==> src/rtl/cb_prog_loader.sv <==
// Serial configuration master for a connection-block programming chain.
// A latched config word is shifted into the chain LSB first. An optional
// second pass re-shifts the same word while comparing the chain's prog_out
// against the shadow copy. Because the second pass shifts identical data,
// the chain contents end unchanged.
module cb_prog_loader #(
   parameter int WIDTH = 69,
   parameter int CW    = $clog2(WIDTH + 1)
) (
   input  logic             prog_clk,
   input  logic             prog_rst_n,
   input  logic             start,
   input  logic             verify_en,
   input  logic             abort,
   input  logic [WIDTH-1:0] bitstream,
   input  logic             prog_out,
   output logic             prog_in,
   output logic             prog_en,
   output logic             busy,
   output logic             done,
   output logic             verify_ok,
   output logic [CW-1:0]    err_cnt,
   output logic [CW-1:0]    first_err_idx
);

   typedef enum logic [1:0] {
      S_IDLE,
      S_LOAD,
      S_VERIFY,
      S_FINISH
   } state_t;

   localparam logic [CW-1:0] LAST_IDX = CW'(WIDTH - 1);
   localparam logic [CW-1:0] ERR_MAX  = CW'(WIDTH);

   state_t             state_q, state_d;
   logic [CW-1:0]      k_q, k_d;
   logic [WIDTH-1:0]   shadow_q, shadow_d;
   logic               ver_q, ver_d;
   logic               prog_in_q, prog_in_d;
   logic               prog_en_q, prog_en_d;
   logic               done_q, done_d;
   logic               verify_ok_q, verify_ok_d;
   logic [CW-1:0]      err_cnt_q, err_cnt_d;
   logic [CW-1:0]      first_err_idx_q, first_err_idx_d;
   logic [CW-1:0]      k_inc;

   assign k_inc = k_q + 1'b1;

   // Next-state and registered-output logic. prog_in/prog_en are computed one
   // cycle ahead so that during pass cycle k the chain sees shadow[k].
   always_comb begin
      state_d         = state_q;
      k_d             = k_q;
      shadow_d        = shadow_q;
      ver_d           = ver_q;
      prog_in_d       = 1'b0;
      prog_en_d       = 1'b0;
      done_d          = 1'b0;
      verify_ok_d     = verify_ok_q;
      err_cnt_d       = err_cnt_q;
      first_err_idx_d = first_err_idx_q;
      case (state_q)
         S_IDLE: begin
            // abort has priority over a coincident start
            if (start && !abort) begin
               shadow_d        = bitstream;
               ver_d           = verify_en;
               err_cnt_d       = '0;
               first_err_idx_d = '0;
               verify_ok_d     = 1'b0;
               k_d             = '0;
               prog_en_d       = 1'b1;
               prog_in_d       = bitstream[0];
               state_d         = S_LOAD;
            end
         end
         S_LOAD: begin
            if (abort) begin
               verify_ok_d = 1'b0;
               k_d         = '0;
               state_d     = S_IDLE;
            end else if (k_q == LAST_IDX) begin
               k_d = '0;
               if (ver_q) begin
                  // back-to-back into the readback pass, no enable gap
                  prog_en_d = 1'b1;
                  prog_in_d = shadow_q[0];
                  state_d   = S_VERIFY;
               end else begin
                  done_d      = 1'b1;
                  verify_ok_d = 1'b0;
                  state_d     = S_FINISH;
               end
            end else begin
               k_d       = k_inc;
               prog_en_d = 1'b1;
               prog_in_d = shadow_q[k_inc];
            end
         end
         S_VERIFY: begin
            if (abort) begin
               verify_ok_d = 1'b0;
               k_d         = '0;
               state_d     = S_IDLE;
            end else begin
               // err_cnt never wraps, so zero means no mismatch seen yet
               if (prog_out != shadow_q[k_q]) begin
                  if (err_cnt_q == '0) begin
                     first_err_idx_d = k_q;
                  end
                  if (err_cnt_q != ERR_MAX) begin
                     err_cnt_d = err_cnt_q + 1'b1;
                  end
               end
               if (k_q == LAST_IDX) begin
                  k_d         = '0;
                  done_d      = 1'b1;
                  verify_ok_d = (err_cnt_d == '0);
                  state_d     = S_FINISH;
               end else begin
                  k_d       = k_inc;
                  prog_en_d = 1'b1;
                  prog_in_d = shadow_q[k_inc];
               end
            end
         end
         S_FINISH: begin
            state_d = S_IDLE;
         end
         default: begin
            state_d = S_IDLE;
         end
      endcase
   end

   // State and output registers with synchronous active-low reset.
   always_ff @(posedge prog_clk) begin
      if (!prog_rst_n) begin
         state_q         <= S_IDLE;
         k_q             <= '0;
         shadow_q        <= '0;
         ver_q           <= 1'b0;
         prog_in_q       <= 1'b0;
         prog_en_q       <= 1'b0;
         done_q          <= 1'b0;
         verify_ok_q     <= 1'b0;
         err_cnt_q       <= '0;
         first_err_idx_q <= '0;
      end else begin
         state_q         <= state_d;
         k_q             <= k_d;
         shadow_q        <= shadow_d;
         ver_q           <= ver_d;
         prog_in_q       <= prog_in_d;
         prog_en_q       <= prog_en_d;
         done_q          <= done_d;
         verify_ok_q     <= verify_ok_d;
         err_cnt_q       <= err_cnt_d;
         first_err_idx_q <= first_err_idx_d;
      end
   end

   assign prog_in       = prog_in_q;
   assign prog_en       = prog_en_q;
   assign busy          = (state_q == S_LOAD) || (state_q == S_VERIFY);
   assign done          = done_q;
   assign verify_ok     = verify_ok_q;
   assign err_cnt       = err_cnt_q;
   assign first_err_idx = first_err_idx_q;

endmodule
==> config.mk <==
export PLATFORM = asap7
export DESIGN_NAME = cb_prog_loader
export DESIGN_NICKNAME = d
export VERILOG_FILES = /design/src/rtl/cb_prog_loader.sv
export SDC_FILE = /design/constraint.sdc
export NUM_CORES = 1
export LEC_CHECK = 0
export BUFFER_PORTS_ARGS = -buffer_cell BUFx2_ASAP7_75t_R
export CAP_MARGIN = 25
export CORE_UTILIZATION = 30
export CORNER = BC
export DETAILED_ROUTE_END_ITERATION = 10
export SLEW_MARGIN = 20
export SYNTH_ARGS = -nofsm -noshare
export SYNTH_HDL_FRONTEND = slang
export SYNTH_SLANG_ARGS = --single-unit
==> constraint.sdc <==
# times in ps, capacitances in fF
create_clock -name prog_clk -period 495 [get_ports prog_clk]
set_input_delay 0 -clock prog_clk [delete_from_list [all_inputs] [get_ports prog_clk]]
set_output_delay 0 -clock prog_clk [all_outputs]
set_load 3 [all_outputs]
## Word level (Yosys, flattened, before mapping)

Index checks and enable logic that the tools add are counted.
W data, S select, Z words.

- Register bits after elaboration: 97
- Bits in latches: 0
- Memory bits (writable): 0
- ROM bits: 0
- Input bits: 75
- Output and inout bits: 19
- Logic and storage cells: 95
- Memories: 0

- Add/subtract/negate cells: 2
- $mul: 0
- Div/mod/pow operators: 0
- Order comparisons: 2
- Equal/unequal tests: 13
- Shift operators: 0
- Muxes and demuxes: 52
- Bitwise logic cells: 0
- Reductions and logical operators: 16

Operators by type and width:

| cell | number |
|---|---|
| $mux W7 | 11 |
| $pmux W7 S2 | 3 |
| $mux W1 | 26 |
| $lt A7 B8 Y1 const B | 2 |
| $add A7 B1 Y7 const B | 2 |
| $bmux W1 S7 | 2 |
| $logic_not A7 Y1 | 2 |
| $mux W2 | 5 |
| $reduce_and A5 Y1 | 2 |
| $ne A3 B3 Y1 const B | 3 |
| $pmux W1 S3 | 3 |
| $ne A2 B2 Y1 const B | 4 |
| $pmux W2 S4 | 1 |
| $eq A7 B7 Y1 const B | 1 |
| $ne A7 B7 Y1 const B | 1 |
| $reduce_and A3 Y1 | 2 |
| $eq A2 B2 Y1 const B | 2 |
| $reduce_and A2 Y1 | 2 |
| $reduce_bool A2 Y1 | 2 |
| $reduce_bool A3 Y1 | 1 |
| $eq A2 B1 Y1 const B | 1 |
| $logic_not A2 Y1 | 1 |
| $pmux W1 S2 | 1 |
| $reduce_or A2 Y1 | 1 |
| 4 further kinds | 4 |

## Longest topological paths before layout

Gate-level depths: netlist of the first run.

- Depth in word-level cells: 10
- Mapped depth: 13
- Mapped depth without buffers: 9

## Worst setup path after synthesis of the first run

No wires, ideal clock.

- Path type: reg2reg
- Start point: reg k_q[1]
- End point: reg err_cnt_q[5] (netlist: err_cnt[5])
- Library setup time: 15.1 ps
- Arrival: 273.7 ps
- Required time: 479.9 ps
- Setup slack: 206.2 ps
- Cell stages (with the launch flop): 12
- Path buffers: 2
- Period minus slack after synthesis: 288.8 ps
- Path through: DFFHQNx1 BUFx12f BUFx3 AND2x2 AO21x1 AOI221x1 AO221x1 AND5x1 AO221x2 AND4x1 AND3x1 OA31x2

- Cells in the longest elaborated chain, start to end: 8

Ends and longest elaborated chain:

| what | RTL line | RTL |
|---|---|---|
| from (decl) | 37 | `logic [CW-1:0] k_q, k_d;` |
| from (signal assigned) | 152 | `k_q <= k_d;` |
| $bmux W1 S7 | 108 | `if (prog_out != shadow_q[k_q]) begin` |
| $mux W1 (implied by the code) | 108 |  |
| $ne A1 B1 Y1 | 108 |  |
| $mux W7 | 108 |  |
| $mux W7 | 102 | `if (abort) begin` |
| $mux W7 | 63 | `case (state_q)` |
| $mux W7 | 102 |  |
| $pmux W7 S2 | 63 |  |
| to (signal assigned) | 159 | `err_cnt_q <= err_cnt_d;` |
| to (decl) | 44 | `logic [CW-1:0] err_cnt_q, err_cnt_d;` |

No other way between the ends. The select of a mux whose other input is x is not followed.
A chain may end at the register's enable or synchronous reset.

## Worst setup path in the final report of the first run

Same ends and word-level chain as after synthesis.

==> results of run 1 <==
## registers in the layout, indices dropped and copies added, names as in the netlist
name and flops:
prog_in 1, err_cnt 7, shadow_q 69, ver_q 1
state_q 2, first_err_idx 7, done 1, prog_en 1
verify_ok 1, k_q 7
## cells by family (layout without fill, tap and decap cells)
kind of cell	after synthesis	in the layout
flops	97	97
xor+xnor	7	7
compound gates	251	251
buf+inv	131	369
simple gates	221	221
## layer usage
metal  vias up  global-route usage (%)  wire length [um]
M7           -                       0                 0
M6           0                       0                 0
M5           0                   1.950                67
M4          67                   1.844               146
M3         353                   13.96               991
M2        3963                   17.74               947
M1        2982                       -                 -
## worst min path at each step
| stage | start | endpoint | slack [ps] | cells past startpoint |
|---|---|---|---|---|
| floorplan | bitstream[10] | shadow_q[10]$_SDFFE_PN0P_ | 11 | 1 |
| global placement | bitstream[40] | shadow_q[40]$_SDFFE_PN0P_ | 22 | 2 |
| detailed placement | bitstream[3] | shadow_q[3]$_SDFFE_PN0P_ | 22 | 2 |
| CTS | start | state_q[0]$_SDFFE_PN0P_ | -8 | 4 |
| global route | bitstream[40] | shadow_q[40]$_SDFFE_PN0P_ | 0.2 | 5 |
| finish | bitstream[54] | shadow_q[54]$_SDFFE_PN0P_ | 3 | 5 |
## cell usage after synthesis, types with 3 or more instances
| master | n | area (um^2) |
|---|---|---|
| BUFx2 | 45 | 3.281 |
| NOR2x1 | 18 | 1.575 |
| OR2x2 | 47 | 4.112 |
| AND4x1 | 13 | 1.327 |
| AO32x1 | 7 | 0.8165 |
| OR3x1 | 16 | 1.400 |
| AND5x1 | 5 | 0.5832 |
| BUFx3 | 8 | 0.6998 |
| AOI211x1 | 3 | 0.5249 |
| AOI21x1 | 23 | 2.683 |
| XNOR2x2 | 7 | 1.123 |
| AND2x2 | 25 | 2.187 |
| NAND2x1 | 75 | 6.561 |
| AO222x2 | 3 | 0.5249 |
| AO21x1 | 45 | 3.937 |
| AO221x1 | 16 | 2.333 |
| AOI221x1 | 5 | 1.021 |
| INVx1 | 69 | 3.018 |
| OA21x2 | 17 | 1.735 |
| OA211x2 | 109 | 12.71 |
| AND3x1 | 17 | 1.487 |
| OAI21x1 | 12 | 1.400 |
| DFFHQNx1 | 97 | 28.29 |
## layout make-up
| cell class | instances | area, um^2 |
|---|---|---|
| inverter | 72 | 3.237 |
| clock inverter | 2 | 0.1895 |
| timing repair buffer | 281 | 20.78 |
| tap | 124 | 3.616 |
| multi-input combinational | 479 | 50.71 |
| fill | 1418 | 176.1 |
| sequential | 97 | 28.30 |
| clock buffer | 14 | 1.779 |
## through the flow
| stage | hold WS [ps] | instances |
|---|---|---|
| floorplan | 11.08 | 707 |
| global placement | 22.42 | 873 |
| detailed placement | 22.48 | 873 |
| CTS | -7.748 | 1068 |
| global route | 0.2306 | 1069 |
| finish | 2.883 | 1069 |
## power groups by stage
stage	Sequential, mW	Clock [mW]	Combinational, mW
final	0.326	0.197	0.136
after floorplan	0.335	0	0.0844
after detailed placement	0.338	0	0.103
after global routing	0.327	0.207	0.143
after global placement	0.338	0	0.103
after CTS	0.326	0.199	0.135
## worst min-delay path, cell delays in order
cell	delay, ps
BUFx2	10
BUFx2	12
BUFx2	12
OA211x2	20
BUFx2	13
## what timing repair did
item	4_1_cts	5_1_grt
endpoints found under the hold margin	76	1
setup endpoints to repair	0	0
hold buffers	179	1
==> flow_metrics.tcl, run 1 <==
set metrics [dict create \
    status "finished clean" \
    diodes 0 \
    cts.repair.resized 0 \
    yosysUniqueCellTypes 42 \
    die_h_um 19.05 \
    wl_um 2152 \
    final_cell_mix "274 x BUFx2, 109 x OA211x2, 96 x DFFHQNx1, 75 x NAND2x1, 69 x INVx1" \
    p_clk_share_pct 29.9 \
    worstMarginPinSlew_ps 226.2 \
    fin_setup_tns_ps 0 \
    rows 62 \
    rsz0062_at_grt "false" \
    path_class "reg -> reg" \
    grt_usage_pct 7.284 \
    viasPerCell 6.890 \
    crit_top_cell "AO221x1" \
    crit_arrival_ps 435 \
    crit_start "k_q[1]$_SDFFE_PN0P_" \
    path_delay_family "simple AND/OR/NAND/NOR gates" \
    drtIter0Drc 173 \
    r2r_end "err_cnt[5]$_SDFFE_PN0P_" \
    pwr-share-seq_pct 49.5 \
    wl_per_cell_um 2.013 \
    drv_slew 0 \
    grt_pass1_wl_um 3442 \
    gp_congestion 0.5668 \
    cts_max_path_buffers 2 \
    p_per_area_nw_per_um2 6071 \
    crit_path_end "err_cnt[5]$_SDFFE_PN0P_" \
    grt_pass1_vias 7011 \
    combPwrFrac_pct 20.6 \
    synth-seq-area-share_pct 32.42 \
    reg2regPathDepth 9 \
    postSynth.asyncResetShare_pct 0 \
    min_path_type "in -> reg" \
    synth_xor_area_share_pct 1.287 \
    synthesis.area_um2 87.25 \
    relSlewSlack_pct 29.30 \
    crit_buf_inv 0 \
    dr.pass1.iters 4 \
    fin_crit_sh_pct 79.17 \
    place_area_um2 93.52 \
    crit_chain "NOR2x1 -> AO21x1 -> AO221x1 -> AO221x1 -> AND5x1 -> AO221x2 -> AND4x1 -> AND3x1 -> OA31x2" \
    path_clk_slew_ps 23 \
    hpwl_um 1493 \
    cp.required_ps 538 \
    r2r-start "k_q[1]$_SDFFE_PN0P_" \
    place_ws_ps 103.0 \
    intPower_uw 483.5 \
    drive_gt1_share_pct 54.92 \
    switching_share_pct 26.67 \
    synth-compound-area-share_pct 33.94 \
    worst-path-max-fanout 39 \
    synthAdderAreaFrac_pct 0 \
    yosysWarnings 1 \
    synth_flop_cell "DFFHQNx1" \
    timing.final.ws_setup_ps 103.1 \
    grt_max_degree 91 \
    final_nets 1015 \
    vias 7365 \
    peakVddDrop_mv 1.919 \
    total_power_uw 659.4 \
    dieArea_um2 363.0 \
    fmax_mhz 2552 \
    min_period_ps 391.9 \
    p_sw_uw 175.8 \
    numCtsBuffers 9 \
    cts_tree "done" \
    syn_to_final_growth_pct 24.48 \
    final_cell_area_um2 108.6 \
    cpPeakStageDelay_ps 91 \
    cts_root_buf "BUFx4" \
    cts_max_level 3 \
    cp-start-kind "flop" \
    cap_viol_max_count 0 \
    postSynthCellCount 707 \
    final_core_util_pct 38.14 \
    ant_nets 0 \
    grt_remaining_overflow 0 \
    portBuffers 93 \
    crit_cells 9 \
    die_width_um 19.05 \
    avgSynthCellArea_um2 0.1234 \
    clock_latency_ps 51 \
    r2r_slack_ps 103 \
    synth_comb_area_leader "compound AO/OA/AOI/OAI gates" \
    synth-seq-cells 97 \
    fin_worst_skew_ps 3.963 \
    cts_num_sinks 97 \
    end_kind "flop" \
    critical_path.slowest_cell "DFFHQNx2" \
    leakagePower_nw 70.85 \
    io_pins 94 \
    drcViolationCount 0 \
    core_um2 284.7 \
    postCtsSetupBuffers 0 \
    hold_viol 0 \
    initial_core_util_pct 30.64 \
    final_common_cell "BUFx2" \
    syn-num-nets 782 \
    report.final.setup_viol 0 \
    synth-simple-area-share_pct 22.88 \
]
(Power assumes the default switching activity.)
==> run 2, diff against run 1 <==
- ABC_AREA: unset -> 1
- clock period: 495 -> 383 ps (I/O delays scaled with it)
==> flow_metrics.tcl, run 2 <==
set metrics [dict create \
    status "finished clean" \
    cp.required_ps 426 \
    synth_top_area_cell "DFFHQNx1" \
    cap_viol_max_count 0 \
    leakagePower_nw 77.93 \
    ant_nets 0 \
    end_kind "flop" \
    fin_setup_tns_ps 0 \
    diodes 0 \
    path_class "reg -> reg" \
    fmax_mhz 2905 \
    p_sw_uw 337.8 \
    synth-seq-cells 97 \
    worstMarginPinSlew_ps 123.6 \
    gp_congestion 0.5644 \
    die_h_um 19.99 \
    grt_usage_pct 7.444 \
    grt_pass1_wl_um 3833 \
    yosysUniqueCellTypes 34 \
    cts_root_buf "BUFx4" \
    reg2regPathDepth 12 \
    wl_um 2463 \
    postSynthCellCount 827 \
    path_clk_slew_ps 24 \
    cts_max_path_buffers 2 \
    drv_slew 0 \
    synth_flop_cell "DFFHQNx1" \
    multi_input_area_um2 58.19 \
    report.final.setup_viol 0 \
    fin_worst_skew_ps 5.658 \
    hold_depth 5 \
    numCtsBuffers 9 \
    synth_top_area_share_pct 29.12 \
    fin_crit_sh_pct 89.87 \
    hpwl_um 1694 \
    synth.area.top_cells "DFFHQNx1 29%, OA21x2 13%, OAI21x1 10%" \
    final_nets 1244 \
    final_common_cell "BUFx2" \
    drtIter0Drc 110 \
    cts_num_sinks 97 \
    cpPeakStageDelay_ps 54 \
    initial_core_util_pct 30.40 \
    grt_pass1_vias 7895 \
    synthesis.area_um2 97.13 \
    top_register "shadow_q" \
    pwr-share-seq_pct 42.7 \
    drcViolationCount 0 \
    viasPerCell 6.434 \
    rsz0062_at_grt "false" \
    regArea_um2 28.30 \
    hold_buffers 207 \
    dieArea_um2 399.7 \
    yosysWarnings 1 \
    intPower_uw 679.8 \
    crit_arrival_ps 387 \
    rows 66 \
    cp-start-kind "flop" \
    cts_tree "done" \
    clock_latency_ps 53 \
    p_clk_share_pct 23.7 \
    postSynth.asyncResetShare_pct 0 \
    final_cell_mix "368 x BUFx2, 126 x OA21x2, 121 x INVx1, 96 x DFFHQNx1, 86 x NOR2x1" \
    min_path_type "in -> reg" \
    crit_start "k_q[1]$_SDFFE_PN0P_" \
    largest_register_ffs 69 \
    drive_gt1_share_pct 49.23 \
    relSlewSlack_pct 61.38 \
    die_width_um 19.99 \
    worst-path-max-fanout 27 \
    final_core_util_pct 39.53 \
    synth-seq-area-share_pct 29.12 \
    dr.pass1.iters 4 \
    fill_cells 1674 \
    netlist_top_cells_count "126 x OA21x2, 122 x INVx1, 97 x DFFHQNx1, 86 x NOR2x1, 84 x OAI21x1" \
    r2r_end "prog_in$_SDFF_PN0_" \
    cts.repair.resized 0 \
    whs_endpoint "shadow_q[34]$_SDFFE_PN0P_" \
    critical_path.slowest_cell "NOR2x1" \
    min_from "bitstream[34]" \
    hold_viol 0 \
    min_period_ps 344.2 \
    crit_chain "BUFx3 -> NOR2x1 -> NOR2x1 -> NOR2x1 -> INVx1 -> OA21x2 -> OAI21x1 -> AOI21x1 -> OAI21x1 -> AOI21x1 -> OAI21x1 -> AOI21x1" \
    grt_max_degree 51 \
    peakVddDrop_mv 2.411 \
    cts_max_level 3 \
    r2r_slack_ps 39 \
    combPwrFrac_pct 33.6 \
    io_pins 94 \
    syn_to_final_growth_pct 30.02 \
    vias 8403 \
    portBuffers 93 \
    r2r-start "k_q[1]$_SDFFE_PN0P_" \
    core_um2 319.5 \
    postCtsSetupBuffers 0 \
    yosysMostFrequentCell "OA21x2" \
    wl_per_cell_um 1.886 \
    avgSynthCellArea_um2 0.1175 \
    switching_share_pct 33.19 \
    p_per_area_nw_per_um2 8058 \
    grt_remaining_overflow 0 \
    syn-num-nets 902 \
]
==> run 2: cell families (layout without fill, tap and decap cells) <==
kind of cell           count (synthesis)  count (layout)  synth area share (%)
buffers and inverters                178             525                 10.97
AND/OR/NAND/NOR                      196             196                 18.33
flip-flops                            97              97                 29.12
XOR/XNOR                               8               8                 1.321
AO/OA/AOI/OAI                        348             348                 40.26
==> run 2: worst max path at each step <==
| stage | endpoint | slack [ps] | cells after the start |
|---|---|---|---|
| after floorplan | first_err_idx[6]$_SDFFE_PN0P_ | 97 | 10 |
| after global placement | prog_in$_SDFF_PN0_ | 54 | 12 |
| after detailed placement | prog_in$_SDFF_PN0_ | 48 | 12 |
| after CTS | prog_in$_SDFF_PN0_ | 49 | 12 |
| after global routing | prog_in$_SDFF_PN0_ | 28 | 12 |
| final | prog_in$_SDFF_PN0_ | 39 | 12 |
==> run 2: stage by stage <==
| step | power (mW) | hold WS (ps) | cells | setup slack [ps] | area, um^2 |
|---|---|---|---|---|---|
| final | 1.018 | 2.980 | 1306 | 38.81 | 126.3 |
| after global routing | 1.047 | 0.06585 | 1306 | 28.31 | 126.3 |
| after CTS | 1.003 | -30.39 | 1238 | 48.80 | 121.3 |
| after detailed placement | 0.7222 | 16.74 | 1015 | 47.55 | 104.3 |
| after global placement | 0.7217 | 16.72 | 1015 | 53.94 | 104.3 |
| after floorplan | 0.6832 | 2.810 | 827 | 96.74 | 97.13 |
==> run 2: final cells by class <==
class	count	area share (%)
multi-input cells	552	46.07
well taps	132	3.048
repair buffers	384	22.49
inverters	125	4.410
flip-flops and latches	97	22.41
clock inverters	4	0.4733
clock buffers	12	1.097
==> run 2: power groups by stage <==
stage,Sequential (mW),Clock (mW),Combinational (mW)
after global routing,0.436,0.254,0.358
after floorplan,0.446,0,0.237
final,0.434,0.241,0.342
after CTS,0.434,0.243,0.326
after global placement,0.449,0,0.272
after detailed placement,0.449,0,0.273
==> run 2: metal layers <==
metal / GRT usage [%] / vias up / wire length (um)
M2: 16.69 / 4491 / 980
M1: - / 3451 / -
M4: 1.785 / 75 / 175
M3: 15.48 / 386 / 1231
M7: 0 / - / 0
M5: 2.034 / 0 / 75
M6: 0 / 0 / 0
==> run 2: critical path, delay by kind of cell, from the launching register on <==
family | cells | cell delay, ps
and+or+nand+nor | 3 | 117
AOI/OAI and AO/OA | 7 | 79
buffers and inverters | 2 | 79
DFF | 1 | 47
==> run 3, diff against run 2 <==
- ABC_AREA: 1 -> unset
- CORE_ASPECT_RATIO: unset -> 1.1
- CTS_CLUSTER_SIZE: unset -> 20
==> flow_metrics.tcl, run 3 (synthesis gave the netlist of run 1 again) <==
set metrics [dict create \
    status "finished clean" \
    dieArea_um2 363.1 \
    numPlacedInstances 882 \
    drtIter0Drc 264 \
    cap_viol_max_count 0 \
    grt_remaining_overflow 0 \
    core_um2 284.3 \
    final_common_cell "BUFx2" \
    initial_core_util_pct 30.69 \
    peakVddDrop_mv 2.104 \
    hold_ws_ps 2.395 \
    grt_usage_pct 7.069 \
    grt_max_degree 71 \
    cts_num_sinks 97 \
    critical_path.slowest_cell "DFFHQNx2" \
    cts_tree "done" \
    grt_use_m4_pct 1.949 \
    die_width_um 18.26 \
    gp_congestion 0.5565 \
    top_register "shadow_q" \
    end_kind "flop" \
    portBuffers 93 \
    numCtsBuffers 9 \
    dr.pass1.iters 4 \
    wl_um 2137 \
    drcViolationCount 0 \
    m3_usage_pct 15.45 \
    cts_max_path_buffers 2 \
    report.final.setup_viol 0 \
    cp-start-kind "flop" \
    relSlewSlack_pct 37.78 \
    rows 65 \
    top_usage_layer "M3" \
    worstMarginPinSlew_ps 199.1 \
    path_delay_family "compound AO/OA/AOI/OAI gates" \
    grt_pass1_wl_um 3337 \
    path_clk_slew_ps 23 \
    clock_latency_ps 51 \
    crit_arrival_ps 395 \
    drv_slew 0 \
    diodes 0 \
    cp.required_ps 425 \
    cts.repair.resized 0 \
    syn_to_final_growth_pct 25.33 \
    fin_crit_sh_pct 92.03 \
    io_pins 94 \
    fmax_mhz 2837 \
    final_nets 1026 \
    ant_nets 0 \
    largest_register_ffs 69 \
    grt_pass1_vias 7005 \
    m2_usage_pct 14.99 \
    fin_setup_tns_ps 0 \
    hpwl_um 1509 \
    min_path_type "in -> reg" \
    die_h_um 19.89 \
    p_per_area_nw_per_um2 7569 \
    drive_gt1_share_pct 55.44 \
    final_cell_mix "282 x BUFx2, 109 x OA211x2, 96 x DFFHQNx1, 75 x NAND2x1, 69 x INVx1" \
    min_period_ps 352.5 \
    wl_per_cell_um 1.968 \
    cts_max_level 3 \
    rsz0062_at_grt "false" \
    leakagePower_nw 71.25 \
    cpPeakStageDelay_ps 56 \
    layout.cells.non_filler 1086 \
    hold_viol 0 \
    vias 7373 \
    cts_root_buf "BUFx4" \
    crit_buf_inv 1 \
    path_class "reg -> reg" \
    final_core_util_pct 38.46 \
    postCtsSetupBuffers 0 \
    crit_chain "BUFx6f -> OR2x2 -> OAI21x1 -> AO221x1 -> AO221x1 -> AND5x1 -> AO221x2 -> AO21x2 -> AND5x1 -> OA21x2" \
    viasPerCell 6.789 \
    worst-path-max-fanout 41 \
    fin_worst_skew_ps 4.026 \
]
## run 3: cell types whose count changed in the layout (fill, tap and decap cells not counted), moves of 11 or more
| cell | delta |
|---|---|
| NAND2x1 | +18 |
| BUFx2 | -86 |
| OA211x2 | +97 |
| OA21x2 | -109 |
| NOR2x1 | -68 |
| OAI21x1 | -72 |
| AOI21x1 | -44 |
| AO21x1 | +25 |
| OR3x1 | +14 |
| AND4x1 | +11 |
| INVx1 | -52 |
| OR2x2 | +46 |
## run 3: path summary, 6_finish.rpt
kind                                      start                             to  slack (ps)  depth (start not counted)
hold / removal                    bitstream[48]      shadow_q[48]$_SDFFE_PN0P_           2                          5
setup / recovery            k_q[1]$_SDFFE_PN0P_  first_err_idx[6]$_SDFFE_PN0P_          31                         10
hold reg to reg   first_err_idx[1]$_SDFFE_PN0P_  first_err_idx[1]$_SDFFE_PN0P_          47                          2
setup reg to reg            k_q[1]$_SDFFE_PN0P_  first_err_idx[6]$_SDFFE_PN0P_          31                         10
## run 3: layout make-up
| type | instances | area (um^2) |
|---|---|---|
| fillers | 1505 | 175.0 |
| multi-input cells | 479 | 50.71 |
| flip-flops and latches | 97 | 28.30 |
| repair buffers | 292 | 21.62 |
| well taps | 130 | 3.791 |
| inverters | 72 | 3.237 |
| clock buffers | 11 | 1.225 |
| clock inverters | 5 | 0.4666 |
## run 3: routing by layer
layer / up-vias / wire length (um)
M7: - / 0
M2: 4012 / 833
M4: 66 / 123
M6: 0 / 0
M5: 0 / 69
M3: 291 / 1111
M1: 3004 / -
## run 3: stage by stage
step	setup WS, ps	power [mW]	area [um^2]
CTS	41.84	0.8280	108.8
detailed placement	39.95	0.5690	93.95
global route	26.43	0.8507	109.4
finish	30.54	0.8277	109.4
global placement	43.33	0.5689	93.95
floorplan	94.17	0.5415	87.25
## run 3: power by group
part	internal (mW)	leakage, nW	switching [mW]	total (mW)
Clock	0.0871	1.32	0.142	0.229
Sequential	0.404	15.8	0.0171	0.421
Combinational	0.105	54.1	0.0725	0.178
## run 3: repair_timing
action | in CTS | in global routing
endpoints found under the setup margin | 0 | 0
hold endpoints to repair | 76 | 8
hold buffers | 180 | 8
## run 3: worst min-delay path: stages
cell,delay (ps)
BUFx2,10
BUFx2,12
BUFx2,12
OA211x2,20
BUFx2,13
